===== config.mk =====
export PLATFORM = asap7
export DESIGN_NAME = if_fetch_stage
export DESIGN_NICKNAME = d
export VERILOG_FILES = /design/src/rtl/mips_pkg.sv /design/src/rtl/fetch_buf_fifo.sv /design/src/rtl/if_fetch_stage.sv
export SDC_FILE = /design/constraint.sdc
export NUM_CORES = 1
export LEC_CHECK = 0
export BUFFER_PORTS_ARGS = -buffer_cell BUFx3_ASAP7_75t_R
export CAP_MARGIN = 30
export CORE_MARGIN = 3
export CORE_UTILIZATION = 57
export CORNER = BC
export CTS_CLUSTER_DIAMETER = 50
export CTS_CLUSTER_SIZE = 28
export DETAILED_ROUTE_END_ITERATION = 8
export PLACE_DENSITY = 0.81
export SLEW_MARGIN = 20
export SYNTH_ARGS = -nofsm -noshare
export SYNTH_HDL_FRONTEND = slang
export SYNTH_SLANG_ARGS = --single-unit
export TNS_END_PERCENT = 30

===== constraint.sdc =====
# times in ps, capacitances in fF
create_clock -name clock__i -period 290 [get_ports clock__i]
set_clock_uncertainty 10 [all_clocks]
set_input_delay 58 -clock clock__i [delete_from_list [all_inputs] [get_ports clock__i]]
set_output_delay 58 -clock clock__i [all_outputs]
set_load 5 [all_outputs]

===== src/rtl/mips_pkg.sv =====
// Shared types and constants for the instruction-fetch slice.
package mips_pkg;

    localparam int INSTR_W = 32;
    localparam logic [INSTR_W-1:0] NOP_INSTR = 32'h0000_0000;

    typedef enum logic [1:0] {
        IDLE  = 2'd0,
        RUN   = 2'd1,
        DRAIN = 2'd2
    } fetch_state_e;

    // One buffered fetch: the address of the following instruction plus the word itself.
    typedef struct packed {
        logic [31:0]        pc4;
        logic [INSTR_W-1:0] instr;
    } fetch_entry_t;

endpackage


===== src/rtl/fetch_buf_fifo.sv =====
// Two-entry {pc4, instr} FIFO between instruction memory and the IF/ID register.
// Flush wins over push/pop; push and pop may happen on the same edge.
module fetch_buf_fifo
    import mips_pkg::*;
(
    input  logic         clock,
    input  logic         reset_n,
    input  logic         push,
    input  logic         pop,
    input  logic         flush,
    input  fetch_entry_t wdata,
    output fetch_entry_t head,
    output logic [1:0]   count
);

    logic       wr_ptr_reg;
    logic       rd_ptr_reg;
    logic [1:0] count_reg;
    logic       do_pop;
    logic       do_push;

    assign do_pop  = pop && (count_reg != 2'd0);
    assign do_push = push && ((count_reg != 2'd2) || do_pop);

    always_ff @(posedge clock or negedge reset_n) begin
        if (!reset_n) begin
            wr_ptr_reg <= 1'b0;
            rd_ptr_reg <= 1'b0;
            count_reg  <= 2'd0;
        end else if (flush) begin
            wr_ptr_reg <= 1'b0;
            rd_ptr_reg <= 1'b0;
            count_reg  <= 2'd0;
        end else begin
            if (do_push) begin
                wr_ptr_reg <= ~wr_ptr_reg;
            end
            if (do_pop) begin
                rd_ptr_reg <= ~rd_ptr_reg;
            end
            case ({do_push, do_pop})
                2'b10:   count_reg <= count_reg + 2'd1;
                2'b01:   count_reg <= count_reg - 2'd1;
                default: count_reg <= count_reg;
            endcase
        end
    end

    // Payload registers need no reset: they are only observed while count is non-zero.
    for (genvar gi = 0; gi < 2; gi++) begin : g_entry
        fetch_entry_t entry_reg;
        always_ff @(posedge clock) begin
            if (do_push && !flush && (wr_ptr_reg == 1'(gi))) begin
                entry_reg <= wdata;
            end
        end
    end

    assign head  = rd_ptr_reg ? g_entry[1].entry_reg : g_entry[0].entry_reg;
    assign count = count_reg;

    // The credit scheme upstream must never deliver data into a full buffer.
    no_push_when_full: assert property (@(posedge clock) disable iff (!reset_n)
        !(push && (count_reg == 2'd2)));

endmodule


===== src/rtl/if_fetch_stage.sv =====
// Instruction-fetch stage: owns the PC, runs a single-outstanding req/gnt/rvalid
// read port and feeds a two-entry buffer whose head drives the IF/ID register.
module if_fetch_stage
    import mips_pkg::*;
#(
    parameter logic [31:0] RESET_PC  = 32'h0000_0000,
    parameter int          BUF_DEPTH = 2
) (
    input  logic        clock__i,
    input  logic        reset_n__i,
    input  logic        stall__i,
    input  logic        redirect__i,
    input  logic [31:0] redirect_pc__i,
    output logic        imem_req__o,
    output logic [31:0] imem_addr__o,
    input  logic        imem_gnt__i,
    input  logic        imem_rvalid__i,
    input  logic [31:0] imem_rdata__i,
    output logic [31:0] PC_4__o,
    output logic [31:0] instr__o,
    output logic        fetch_valid__o
);

    localparam logic [1:0] ST_IDLE  = IDLE;
    localparam logic [1:0] ST_RUN   = RUN;
    localparam logic [1:0] ST_DRAIN = DRAIN;
    localparam logic [2:0] CREDITS  = 3'(BUF_DEPTH);

    logic [1:0]   state_reg;
    logic [1:0]   state_next;
    logic [31:0]  pc_reg;
    logic [31:0]  pc_next;
    logic [31:0]  tag_reg;
    logic [31:0]  tag_next;
    logic         outstanding_reg;
    logic         outstanding_next;

    logic         in_run;
    logic         pop;
    logic         push;
    logic         req;
    logic         grant;
    logic [2:0]   inflight;
    logic [1:0]   count;
    fetch_entry_t head;
    fetch_entry_t wdata;

    assign in_run = (state_reg == ST_RUN);
    assign pop    = !stall__i && (count != 2'd0) && !redirect__i;

    // Words already buffered plus the one in flight, net of this cycle's pop.
    assign inflight = {1'b0, count} + {2'b00, outstanding_reg} - {2'b00, pop};

    assign req   = in_run && !redirect__i && (!outstanding_reg || imem_rvalid__i)
                   && (inflight < CREDITS);
    assign grant = req && imem_gnt__i;

    // rvalid without a tracked request (stale after reset) never reaches the buffer.
    assign push  = in_run && !redirect__i && outstanding_reg && imem_rvalid__i;
    assign wdata = '{pc4: tag_reg, instr: imem_rdata__i};

    always_comb begin
        state_next       = state_reg;
        pc_next          = pc_reg;
        tag_next         = tag_reg;
        outstanding_next = outstanding_reg;

        if (grant) begin
            outstanding_next = 1'b1;
            pc_next          = pc_reg + 32'd4;
            tag_next         = pc_reg + 32'd4;
        end else if (imem_rvalid__i) begin
            outstanding_next = 1'b0;
        end

        if (redirect__i) begin
            pc_next = {redirect_pc__i[31:2], 2'b00};
        end

        case (state_reg)
            ST_IDLE:  state_next = ST_RUN;
            ST_RUN: begin
                if (redirect__i && outstanding_reg && !imem_rvalid__i) begin
                    state_next = ST_DRAIN;
                end
            end
            ST_DRAIN: begin
                if (imem_rvalid__i) begin
                    state_next = ST_RUN;
                end
            end
            default:  state_next = ST_IDLE;
        endcase
    end

    always_ff @(posedge clock__i or negedge reset_n__i) begin
        if (!reset_n__i) begin
            state_reg       <= ST_IDLE;
            pc_reg          <= RESET_PC;
            tag_reg         <= 32'h0;
            outstanding_reg <= 1'b0;
        end else begin
            state_reg       <= state_next;
            pc_reg          <= pc_next;
            tag_reg         <= tag_next;
            outstanding_reg <= outstanding_next;
        end
    end

    fetch_buf_fifo u_buf (
        .clock   (clock__i),
        .reset_n (reset_n__i),
        .push    (push),
        .pop     (pop),
        .flush   (redirect__i),
        .wdata   (wdata),
        .head    (head),
        .count   (count)
    );

    assign imem_req__o    = req;
    assign imem_addr__o   = pc_reg;
    assign fetch_valid__o = (count != 2'd0);
    assign PC_4__o        = fetch_valid__o ? head.pc4 : 32'h0;
    assign instr__o       = fetch_valid__o ? head.instr : NOP_INSTR;

endmodule


-- Word level (Yosys, flattened, before mapping)
Cells that the tools add are included.
- register bits after elaboration: 199
- bits in latches: 0
- memory bits (writable): 0
- bits in read-only memories: 0
- bits of input ports: 70
- output and inout port bits: 98
- logic and storage cells: 71
- memories: 0
- $add $sub $neg: 5
- multipliers: 0
- div/mod/pow operators: 0
- magnitude comparators: 1
- eq/ne operators: 7
- shift-type cells: 0
- mux-type cells: 16
- bitwise logic cells: 2
- reduce and logical (&&, ||, !) cells: 29
- operator list (kind ; count):
    32-bit 2-to-1 mux ; 4
    64-bit 2-to-1 mux ; 1
    32-bit by 3-bit adder with 32-bit output (second input constant) ; 1
    1-bit logical AND ; 15
    2-bit nonzero test ; 5
    1-bit 2-to-1 mux ; 6
    2-bit 2-to-1 mux ; 3
    2-bit case mux with 3 select lines ; 1
    2-bit by 1-bit equality test with 1-bit output (second input constant) ; 2
    2-bit equality test (second input constant) ; 2
    1-bit zero test ; 4
    2-bit != test (second input constant) ; 2
    2-bit case mux with 2 select lines ; 1
    2-bit by 1-bit adder with 3-bit output ; 1
    3-bit by 2-bit < comparator with 1-bit output (second input constant) ; 1
    3-bit nonzero test ; 1
    3-bit by 1-bit subtractor with 3-bit output ; 1
    2-bit by 1-bit adder with 2-bit output (second input constant) ; 1
    2-bit zero test ; 1
    1-bit logical OR ; 2
    2-bit by 1-bit != test with 1-bit output (second input constant) ; 1
    1-bit inverter ; 2
    2-bit AND reduction ; 1
    2-bit by 1-bit subtractor with 2-bit output (second input constant) ; 1

-- Longest topological paths before layout
Gate-level depths: netlist of the first run.
- depth after elaboration: 9
- gate-level depth with buffers: 9

-- Cells and area by module
From an unflattened synthesis of the first run, not the netlist that was laid out.
- cells, all modules: 1197
- area, all modules: 148.002 µm²
- modules (own cells, without submodules) (module ; instances ; cells an instance ; area each (µm²) ; seq. area each (µm²)):
    fetch_buf_fifo ; 1 ; 732 ; 88.778 ; 38.841
    if_fetch_stage ; 1 ; 465 ; 59.224 ; 23.882

-- Least setup slack after synthesis of the first run
No wires, ideal clock.
- path type: flip-flop to flip-flop
- start point: register pc_reg[2], in the netlist imem_addr__o[2]
- end point: register pc_reg[25], in the netlist imem_addr__o[25]
- setup time: 5.7 ps
- arrival time: 229.8 ps
- required time: 274.3 ps
- setup slack: 44.5 ps
- stages on the path, launching flop included: 10
- period minus slack after synthesis: 245.5 ps
- cells stage by stage: DFFASRHQNx1 BUFx6f OR4x1 BUFx6f OR4x1 BUFx6f OR3x2 OR3x1 AND2x2 AO221x2
- longest elaborated chain between the ends: 3
- ends and longest elaborated chain (element ; line ; source):
    start, declared ; if_fetch_stage.sv:31 ; logic [31:0] pc_reg;
    start signal, assigned ; if_fetch_stage.sv:104 ; pc_reg <= pc_next;
    32-bit by 3-bit adder with 32-bit output ; if_fetch_stage.sv:70 ; pc_next = pc_reg + 32'd4;
    32-bit 2-to-1 mux ; if_fetch_stage.sv:68 ; if (grant) begin
    32-bit 2-to-1 mux ; if_fetch_stage.sv:76 ; if (redirect__i) begin
No other way between the ends. The select of a mux whose other input is x is not followed.
A chain may end at the register's enable or synchronous reset.

-- Worst setup path in the final report of the first run
- start point: register u_buf.rd_ptr_reg
- end point: output instr__o[10]
- longest elaborated chain between the ends: 2
- ends and longest elaborated chain (element ; line ; source):
    start, declared ; fetch_buf_fifo.sv:17 ; logic rd_ptr_reg;
    start signal, assigned ; fetch_buf_fifo.sv:39 ; rd_ptr_reg <= ~rd_ptr_reg;
    64-bit 2-to-1 mux ; fetch_buf_fifo.sv:59 ; assign head = rd_ptr_reg ? g_entry[1].entry_reg : g_entry[0].entry_reg;
    32-bit 2-to-1 mux ; if_fetch_stage.sv:125 ; assign instr__o = fetch_valid__o ? head.instr : NOP_INSTR;
    end, declared ; if_fetch_stage.sv:20 ; output logic [31:0] instr__o,
No other way between the ends.

==> results.md, run 1 <==
- Status: complete, but fails checks
- Failing checks: negative setup slack
- # rows: 55
- Final Net Count: 1334
- CP max FO: 49
- Global-route wire length before repair: 4528 um
- Seq/Total Area, Yosys: 0.4593
- Pre-CTS setup slack: 23.64 ps
- Most common cell after layout, fill and taps aside: BUFx3
- Placed Cells: 1298
- Startpoint class of the critical path: flip-flop
- Crit path from: u_buf.rd_ptr_reg
- Antenna cells: 0
- Largest net degree at the start of global routing: 99
- DIE AREA: 455.1 um^2
- Reg clk slew, reported paths: 17 ps
- P&R area growth vs syn: 22.79%
- Unrepaired setup endpoints after global routing: true
- Fill cells: 1144
- Share of cells above drive strength 1: 0.3876
- Min-delay src: redirect_pc__i[22]
- Drt wl/cell: 2.167 um
- Final wirelength: 3005 um
- CTS tree: built
- Worst Tran Pin Value: 97.95 ps
- Max Slew Vio Count: 0
- Gr usage total: 0.07610
- Max reg flops: 124
- Cell Pwr Density: 22270 mW/mm^2
- Mapped cell area: 134.0 um^2
- Setup slack after layout: -6.646 ps
- # DRC: 0
- Fin Hold WS: 3.518 ps
- Clk buf depth: 2
- Unique masters post-synth: 38
- Total number of vias: 9601
- Yosys reg bits: 191
- Final Cell Area: 164.6 um^2
- Fin crit share: 1.023
- DR pass1 iterations: 4
- R2R Path Start: outstanding_reg
- Hold WC Path Type: input port to flip-flop
- Final ANT Viol Nets: 0
- # setup viols final: 11
- Iteration-0 DRC count of the detailed router: 247
- Post-synthesis cell count: 1008
- Total CTS buffers: 17
- Clock latency at the later pin of the worst-skew pair: 64 ps
- Worst vdd ir: 6.829 mV
- Number of global-route vias before repair: 8480
- Slew margin rel.: 0.6939
- Non-Filler Instances: 1387
- CTS sink cnt: 191
- Via density: 6.922
- Mean Syn Cell Area: 0.1330 um^2
- Setup_tns: -36.79 ps
- RD Place Congestion: 0.5269
- Commonest non-fill, non-tap cells in the layout: 181 x BUFx3, 124 x DFFHQNx1, 121 x INVx1, 116 x AO21x1, 110 x NAND2x1
- DP HPWL: 2127 um
- PortBufs: 161
- CP Data Arrival Time: 229 ps
- F_max: 3.371 GHz
- Core area: 226.9 um^2
- Setup Crit Path Kind: flip-flop to output pin
- Io pins: 168
- Endpoint type of the worst setup path: output pin
- Synth warn: 1
- Final Hold Viols: 0
- Die Wd: 21.33 um
- Final critical-path required period: 296.6 ps
- Root Buffer: BUFx4
- Grt ovf: 0
- Height of the die: 21.33 um
- Leak pwr: 104.4 nW
- Critical Path RT: 222 ps
- Max_cap viols: 0
- Initial Util: 0.5906
- # H-tree levels: 4
- Placed inst area: 152.0 um^2
-- repair_timing --
action	CTS	global route
setup endpoints to repair	62	48
hold endpoints to repair	73	6
cloned	0	1
setup buffers	2	2
resized for setup	0	9
hold buffers	47	5
pin swaps	0	2
-- power by group --
part / internal, W / switching (W) / total [W]
clock: 0.000660 / 0.000399 / 0.00106
sequential: 0.00145 / 0.000252 / 0.00170
combinational: 0.000485 / 0.000419 / 0.000904
total: 0.00259 / 0.00107 / 0.00366
-- final cells by class --
class	count	area [um^2]	area share
multi-input combinational	618	61.51	0.3738
tap	110	3.208	0.01949
tie	71	3.106	0.01887
sequential	191	61.56	0.3741
timing repair buffer	244	22.13	0.1345
clock inverter	6	1.298	0.007885
clock buffer	26	6.459	0.03925
inverter	121	5.293	0.03216
-- logic make-up after synthesis --
logic type,Yosys count,share of synthesized area
AO/OA/AOI/OAI,304,0.2401
AND/OR/NAND/NOR,299,0.1990
buffers and inverters,197,0.08301
flip-flops,191,0.4593
XOR/XNOR,15,0.01795
other,2,0.0006527
-- routing by layer --
| layer | GRT usage | share of wire | wire length [um] | vias to the layer above |
|---|---|---|---|---|
| M6 | 0 | 0 | 0 | 0 |
| M3 | 0.1383 | 0.45 | 1345 | 584 |
| M7 | 0 | 0 | 0 | - |
| M1 | - | - | - | 3772 |
| M2 | 0.1739 | 0.38 | 1141 | 5161 |
| M4 | 0.04326 | 0.14 | 429 | 84 |
| M5 | 0.01844 | 0.030 | 89 | 0 |
-- synthesized netlist by cell type (all sizes together) --
master / number / area, um^2
AND2: 63 / 5.511
AND3: 10 / 0.8748
AND4: 2 / 0.2041
AO21: 116 / 10.15
AO211: 1 / 0.2333
AO22: 5 / 0.6561
AO221: 4 / 0.5978
AO222: 1 / 0.1750
AO32: 8 / 0.9331
AOI21: 27 / 3.149
AOI211: 4 / 0.6998
AOI22: 2 / 0.2916
BUF: 76 / 5.832
DFFASRHQN: 67 / 25.40
DFFHQN: 124 / 36.16
INV: 121 / 5.293
NAND2: 114 / 9.973
NOR2: 60 / 5.249
NOR3: 1 / 0.1604
OA21: 51 / 5.205
OA211: 67 / 7.815
OA22: 2 / 0.2916
OA221: 1 / 0.2333
OAI21: 15 / 1.750
OR2: 6 / 0.5249
OR3: 24 / 2.158
OR4: 15 / 1.545
OR5: 4 / 0.4666
TIEHI: 1 / 0.04374
TIELO: 1 / 0.04374
XNOR2: 12 / 1.925
XOR2: 3 / 0.4811
-- critical path: stages, from the launching register on --
cell,delay (ps)
DFFASRHQNx1,43
BUFx3,18
BUFx24,21
NAND2x1,21
OA211x2,21
BUFx3,17
-- final timing paths --
kind	to	slack [ps]	cells past startpoint
setup reg to reg	imem_addr__o[28]	24	7
max in group asynchronous	outstanding_reg	193	4
setup / recovery	instr__o[10]	-7	5
min in group asynchronous	imem_addr__o[24]	9	3
hold reg to reg	u_buf.g_entry[0].entry_reg[54]	26	1
hold / removal	imem_addr__o[22]	4	4
-- stage by stage --
step	util	power [W]
global placement	0.6682	0.002587
detailed placement	0.6696	0.002605
CTS	0.7197	0.003664
floorplan	-	0.002426
global route	0.7252	0.003766
finish	0.7252	0.003665
(Power assumes the default switching activity.)
==> run 2: changes to the inputs <==
CORE_UTILIZATION = 62   (was 57)
PLACE_DENSITY = 0.87   (was 0.81)
clock period = 370 ps   (was 290 ps; I/O delays follow)
==> run 2 against run 1 <==
Compared with the run above: the run now ends clean; via count shrank 3.3%; routed wire length shrank 6.2%; worst hold slack lost 0.63 ps; final cell count is 5.0% lower; flip-flop and latch count stayed put; count of clock-buffer cells in the layout decreased by 5; worst setup slack better by 27 ps; final area shrank 5.4%.
==> results.md, run 2 (synthesis gave the netlist of run 1 again) <==
- Unrepaired setup endpoints after global routing: false
- Gr busiest metal: M2
- Hold WC Path Type: input port to async pin
- Internal power: 0.001846 W
- Core area: 209.4 um^2
- Initial Util: 0.6400
- CTS sink cnt: 191
- Antenna cells: 0
- Switch Pwr: 0.0008068 W
- Total CTS buffers: 17
- Max_cap viols: 0
- CP max FO: 21
- Reg clk slew, reported paths: 16 ps
- F_max: 2.860 GHz
- # H-tree levels: 4
- Placed inst area: 150.6 um^2
- Fill cells: 1066
- Critical Path RT: 286 ps
- Largest net degree at the start of global routing: 96
- Io pins: 168
- Slew margin rel.: 0.4989
- Share of cells above drive strength 1: 0.3501
- M4 Use GR: 0.04445
- # setup viols final: 0
- # DRC: 0
- Iteration-0 DRC count of the detailed router: 237
- CTS Hold Bufs: 0
- # rows: 53
- Final Net Count: 1270
- Number of global-route vias before repair: 8347
- Max Slew Vio Count: 0
- Die Wd: 20.70 um
- Global-route wire length before repair: 4339 um
- CTS resizes: 0
- Cell Pwr Density: 17030 mW/mm^2
- Endpoint type of the worst setup path: output pin
- Clock latency at the later pin of the worst-skew pair: 64 ps
- Worst Tran Pin Value: 160.4 ps
- Setup_tns: 0 ps
- Fin Hold WS: 2.890 ps
- Overall power: 0.002653 W
- Final wirelength: 2820 um
- M3 GRT Util: 0.1410
- CP Data Arrival Time: 266 ps
- Setup Crit Path Kind: flip-flop to output pin
- Height of the die: 20.70 um
- Most common cell after layout, fill and taps aside: BUFx3
- Via density: 7.047
- Area of the multi-input gates: 61.28 um^2
- DP HPWL: 2098 um
- Clk buf depth: 2
- Final Hold Viols: 0
- Final critical-path required period: 349.7 ps
- Leak pwr: 95.98 nW
- Grt ovf: 0
- Post-CTS setup buffer count: 0
- P&R area growth vs syn: 16.20%
- Status: finished, final reports clean
- Combinational Power Share: 0.256
- Gr usage total: 0.07737
- Worst vdd ir: 5.301 mV
- DIE AREA: 428.6 um^2
- CTS tree: built
- Root Buffer: BUFx4
- Final Cell Area: 155.7 um^2
- Startpoint class of the critical path: flip-flop
- Commonest non-fill, non-tap cells in the layout: 174 x BUFx3, 124 x DFFHQNx1, 122 x INVx1, 116 x AO21x1, 114 x NAND2x1
- Total number of vias: 9281
- Fin crit share: 0.9450
- Switching portion of total power: 0.3042
- Storage cell area: 61.56 um^2
- RD Place Congestion: 0.5310
- Drt wl/cell: 2.141 um
- Clock power share: 0.240
- DR pass1 iterations: 4
- Reg power frac: 0.503
- Final ANT Viol Nets: 0
- M2 Use GR: 0.1744
- PortBufs: 161
- Max reg flops: 124
## run 2: stage by stage
step / setup WS [ps] / cells / utilization
finish: 20.34 / 1317 / 0.7436
global route: 8.497 / 1317 / 0.7436
CTS: 20.25 / 1317 / 0.7436
detailed placement: 73.91 / 1287 / 0.7191
global placement: 78.81 / 1286 / 0.7176
floorplan: 113.1 / 1077 / -
## run 2: power groups by stage
stage | Clock, W | Combinational [W] | Sequential, W
CTS | 0.000640 | 0.000683 | 0.00134
global route | 0.000661 | 0.000717 | 0.00135
global placement | 0 | 0.000668 | 0.00135
finish | 0.000637 | 0.000680 | 0.00134
floorplan | 0 | 0.000568 | 0.00133
detailed placement | 0 | 0.000679 | 0.00136
## run 2: path summary, 6_finish.rpt
| kind | start | endpoint | slack, ps | depth (start not counted) |
|---|---|---|---|---|
| worst min-delay path | reset_n__i | imem_addr__o[25] | 3 | 1 |
| worst min register to register | u_buf.g_entry[0].entry_reg[61] | u_buf.g_entry[0].entry_reg[61] | 27 | 1 |
| min in group clock__i | redirect_pc__i[21] | imem_addr__o[21] | 9 | 3 |
| worst max register to register | imem_addr__o[2] | imem_addr__o[31] | 78 | 6 |
| max in group asynchronous | reset_n__i | tag_reg[9] | 290 | 2 |
| worst max-delay path | u_buf.count[1] | PC_4__o[13] | 20 | 4 |
## run 2: area by class of cell
cell class / instances / share of cell area
clock buffer: 21 / 0.02818
clock inverter: 9 / 0.004775
inverter: 121 / 0.03399
multi-input combinational: 618 / 0.3935
sequential: 191 / 0.3953
tap: 106 / 0.01985
tie: 71 / 0.01994
timing repair buffer: 180 / 0.1045
## run 2: worst max-delay path, cell delays in order, from the launching register on
cell         delay, ps
DFFASRHQNx1         65
NAND2x1             54
BUFx3               35
OA211x2             24
BUFx3               18
## run 2: per-layer routing
| layer | vias to the layer above | routed length (um) |
|---|---|---|
| M7 | - | 0 |
| M6 | 0 | 0 |
| M5 | 0 | 100 |
| M4 | 94 | 413 |
| M3 | 601 | 1242 |
| M2 | 4944 | 1064 |
| M1 | 3642 | - |
==> run 3: changes to the inputs <==
PLACE_DENSITY = 0.89   (was 0.87)
==> run 3 against run 2 <==
Compared with the run above: the run now ends with negative setup slack unresolved; via count is essentially flat; non-clock buffer count shrank 1; largest cell class unchanged; critical path type unchanged; global-route usage rose by 0.064 points; final area rose by 0.46%; maximum frequency is 7.9% lower; die area stayed put; routed wire length rose by 0.28%.
==> results.md, run 3 (synthesis gave the netlist of run 1 again) <==
- Number of global-route vias before repair: 8347
- # DRC: 0
- # rows: 53
- Reg power frac: 0.490
- CP cell instances: BUFx6f > NAND2x1 > OA211x2 > BUFx3
- Fin crit share: 1.026
- Status: complete, but fails checks
- Final Hold Viols: 0
- Total number of vias: 9282
- P&R area growth vs syn: 16.73%
- Max Slew Vio Count: 0
- CP bufs+invs: 2
- Final Net Count: 1269
- Max_cap viols: 0
- DP HPWL: 2070 um
- CTS sink cnt: 191
- Wl on M2: 1044 um
- Routed length on M4: 454 um
- Failing checks: negative setup slack
- Slew margin rel.: 0.2038
- Core area: 209.4 um^2
- Drt wl/cell: 2.146 um
- Unrepaired setup endpoints after global routing: false
- Grt ovf: 0
- Max reg flops: 124
- Setup Crit Path Kind: flip-flop to output pin
- Antenna cells: 0
- R2R cell count: 6
- Final Cell Area: 156.4 um^2
- Most common cell after layout, fill and taps aside: BUFx3
- Slowest cell on the critical path: DFFASRHQNx1
- DIE AREA: 428.6 um^2
- Io pins: 168
- DR pass1 iterations: 4
- Worst Setup EP: PC_4__o[15]
- Startpoint class of the critical path: flip-flop
- Largest net degree at the start of global routing: 111
- Initial Util: 0.6400
- Clock power share: 0.260
- Switching portion of total power: 0.3020
- Final critical-path required period: 379.5 ps
- Number of stages on the worst setup path: 4
- # setup viols final: 11
- RD Place Congestion: 0.5265
- Crit path max-delay family: buffers and inverters
- Die Wd: 20.70 um
- Share of cells above drive strength 1: 0.3515
- Clk buf depth: 2
- Critical Path RT: 286 ps
- Cell Pwr Density: 17410 mW/mm^2
- Placed inst area: 150.5 um^2
- Global-route wire length before repair: 4390 um
- RR Endpoint: imem_addr__o[31]
- Placed Cells: 1285
- Leak pwr: 96.77 nW
- M3 WL: 1232 um
- Crit path from: u_buf.rd_ptr_reg
- Max incr delay on CP: 46 ps
- Hold WC Path Type: input port to flip-flop
- # H-tree levels: 4
- CP Data Arrival Time: 295 ps
- Reg clk slew, reported paths: 16 ps
- Setup slack after layout: -9.479 ps
- Worst Tran Pin Value: 254.8 ps
- Iteration-0 DRC count of the detailed router: 243
- PortBufs: 161
- Combinational Power Share: 0.250
- Endpoint type of the worst setup path: output pin
- Switch Pwr: 0.0008226 W
- Clock latency at the later pin of the worst-skew pair: 64 ps
- CTS tree: built
- Root Buffer: BUFx4
- Final wirelength: 2828 um
- Worst vdd ir: 6.182 mV
- Total CTS buffers: 17
- R2R Path Start: imem_addr__o[2]
- Commonest non-fill, non-tap cells in the layout: 171 x BUFx3, 124 x DFFHQNx1, 121 x INVx1, 116 x AO21x1, 114 x NAND2x1
- CP max FO: 110
- Final ANT Viol Nets: 0
- Non-Filler Instances: 1318
- Internal power: 0.001901 W
- Flop-to-flop setup slack: 79 ps
- Height of the die: 20.70 um
- F_max: 2.635 GHz
- Gr usage total: 0.07801
- Via density: 7.042
run 3: cell count changes in the layout (fill, tap and decap cells not counted), sizes merged:
cell,previous run,this run
BUF,201,202
run 3: how the worst min path moves through the flow:
| stage | startpoint | depth (start not counted) | endpoint |
|---|---|---|---|
| 2_1_floorplan | u_buf.g_entry[0].entry_reg[39] | 1 | u_buf.g_entry[0].entry_reg[39] |
| 4_1_cts | reset_n__i | 1 | imem_addr__o[25] |
| 3_5_place_dp | u_buf.g_entry[0].entry_reg[46] | 1 | u_buf.g_entry[0].entry_reg[46] |
| 3_3_place_gp | u_buf.g_entry[0].entry_reg[61] | 1 | u_buf.g_entry[0].entry_reg[61] |
| 5_1_grt | imem_rvalid__i | 2 | state_reg[1] |
| 6_report | imem_rvalid__i | 2 | state_reg[1] |
run 3: layout make-up:
cell class | count | area [um^2]
clock buffers | 23 | 5.059
clock inverters | 9 | 0.8311
fillers | 1061 | 52.97
inverters | 121 | 5.293
multi-input cells | 618 | 61.28
flip-flops and latches | 191 | 61.56
well taps | 106 | 3.091
tie cells | 71 | 3.106
repair buffers | 179 | 16.23
run 3: metal layers:
metal	track usage	vias up	share of wire
M1	-	3642	-
M2	0.1713	4975	0.37
M3	0.1402	582	0.44
M4	0.05343	83	0.16
M5	0.01929	0	0.034
M6	0	0	0
M7	0	-	0
run 3: power by group through the flow:
stage	combinational (W)	clock (W)	sequential, W
5_1_grt	0.000717	0.000732	0.00135
4_1_cts	0.000681	0.000708	0.00134
6_report	0.000680	0.000708	0.00134
3_5_place_dp	0.000677	0	0.00136
3_3_place_gp	0.000665	0	0.00135
2_1_floorplan	0.000568	0	0.00133
run 3: worst register-to-register path: cells and delay by family (launching register included):
kind             cells  stage delay, ps
AO/OA/AOI/OAI        1              14
XOR/XNOR             1              23
flip-flops           1              61
AND/OR/NAND/NOR      4             170
run 3: what timing repair did:
| item | in CTS | in global routing |
|---|---|---|
| endpoints found under the hold margin | 0 | 1 |
| gates resized for setup | 0 | 0 |
| hold buffers | 0 | 1 |
| setup buffers | 0 | 0 |
run 3: through the flow:
step           hold WS (ps)  TNS, ps  total power, W    util  setup WS, ps
2_1_floorplan         25.45        0        0.001901       -         113.1
3_3_place_gp          26.21        0        0.002019  0.7171         75.89
6_report              7.882   -78.86        0.002724  0.7471        -9.479
4_1_cts               2.844        0        0.002725  0.7467         31.28
5_1_grt               5.812        0        0.002797  0.7471         15.11
3_5_place_dp          26.54        0        0.002035  0.7186         72.51
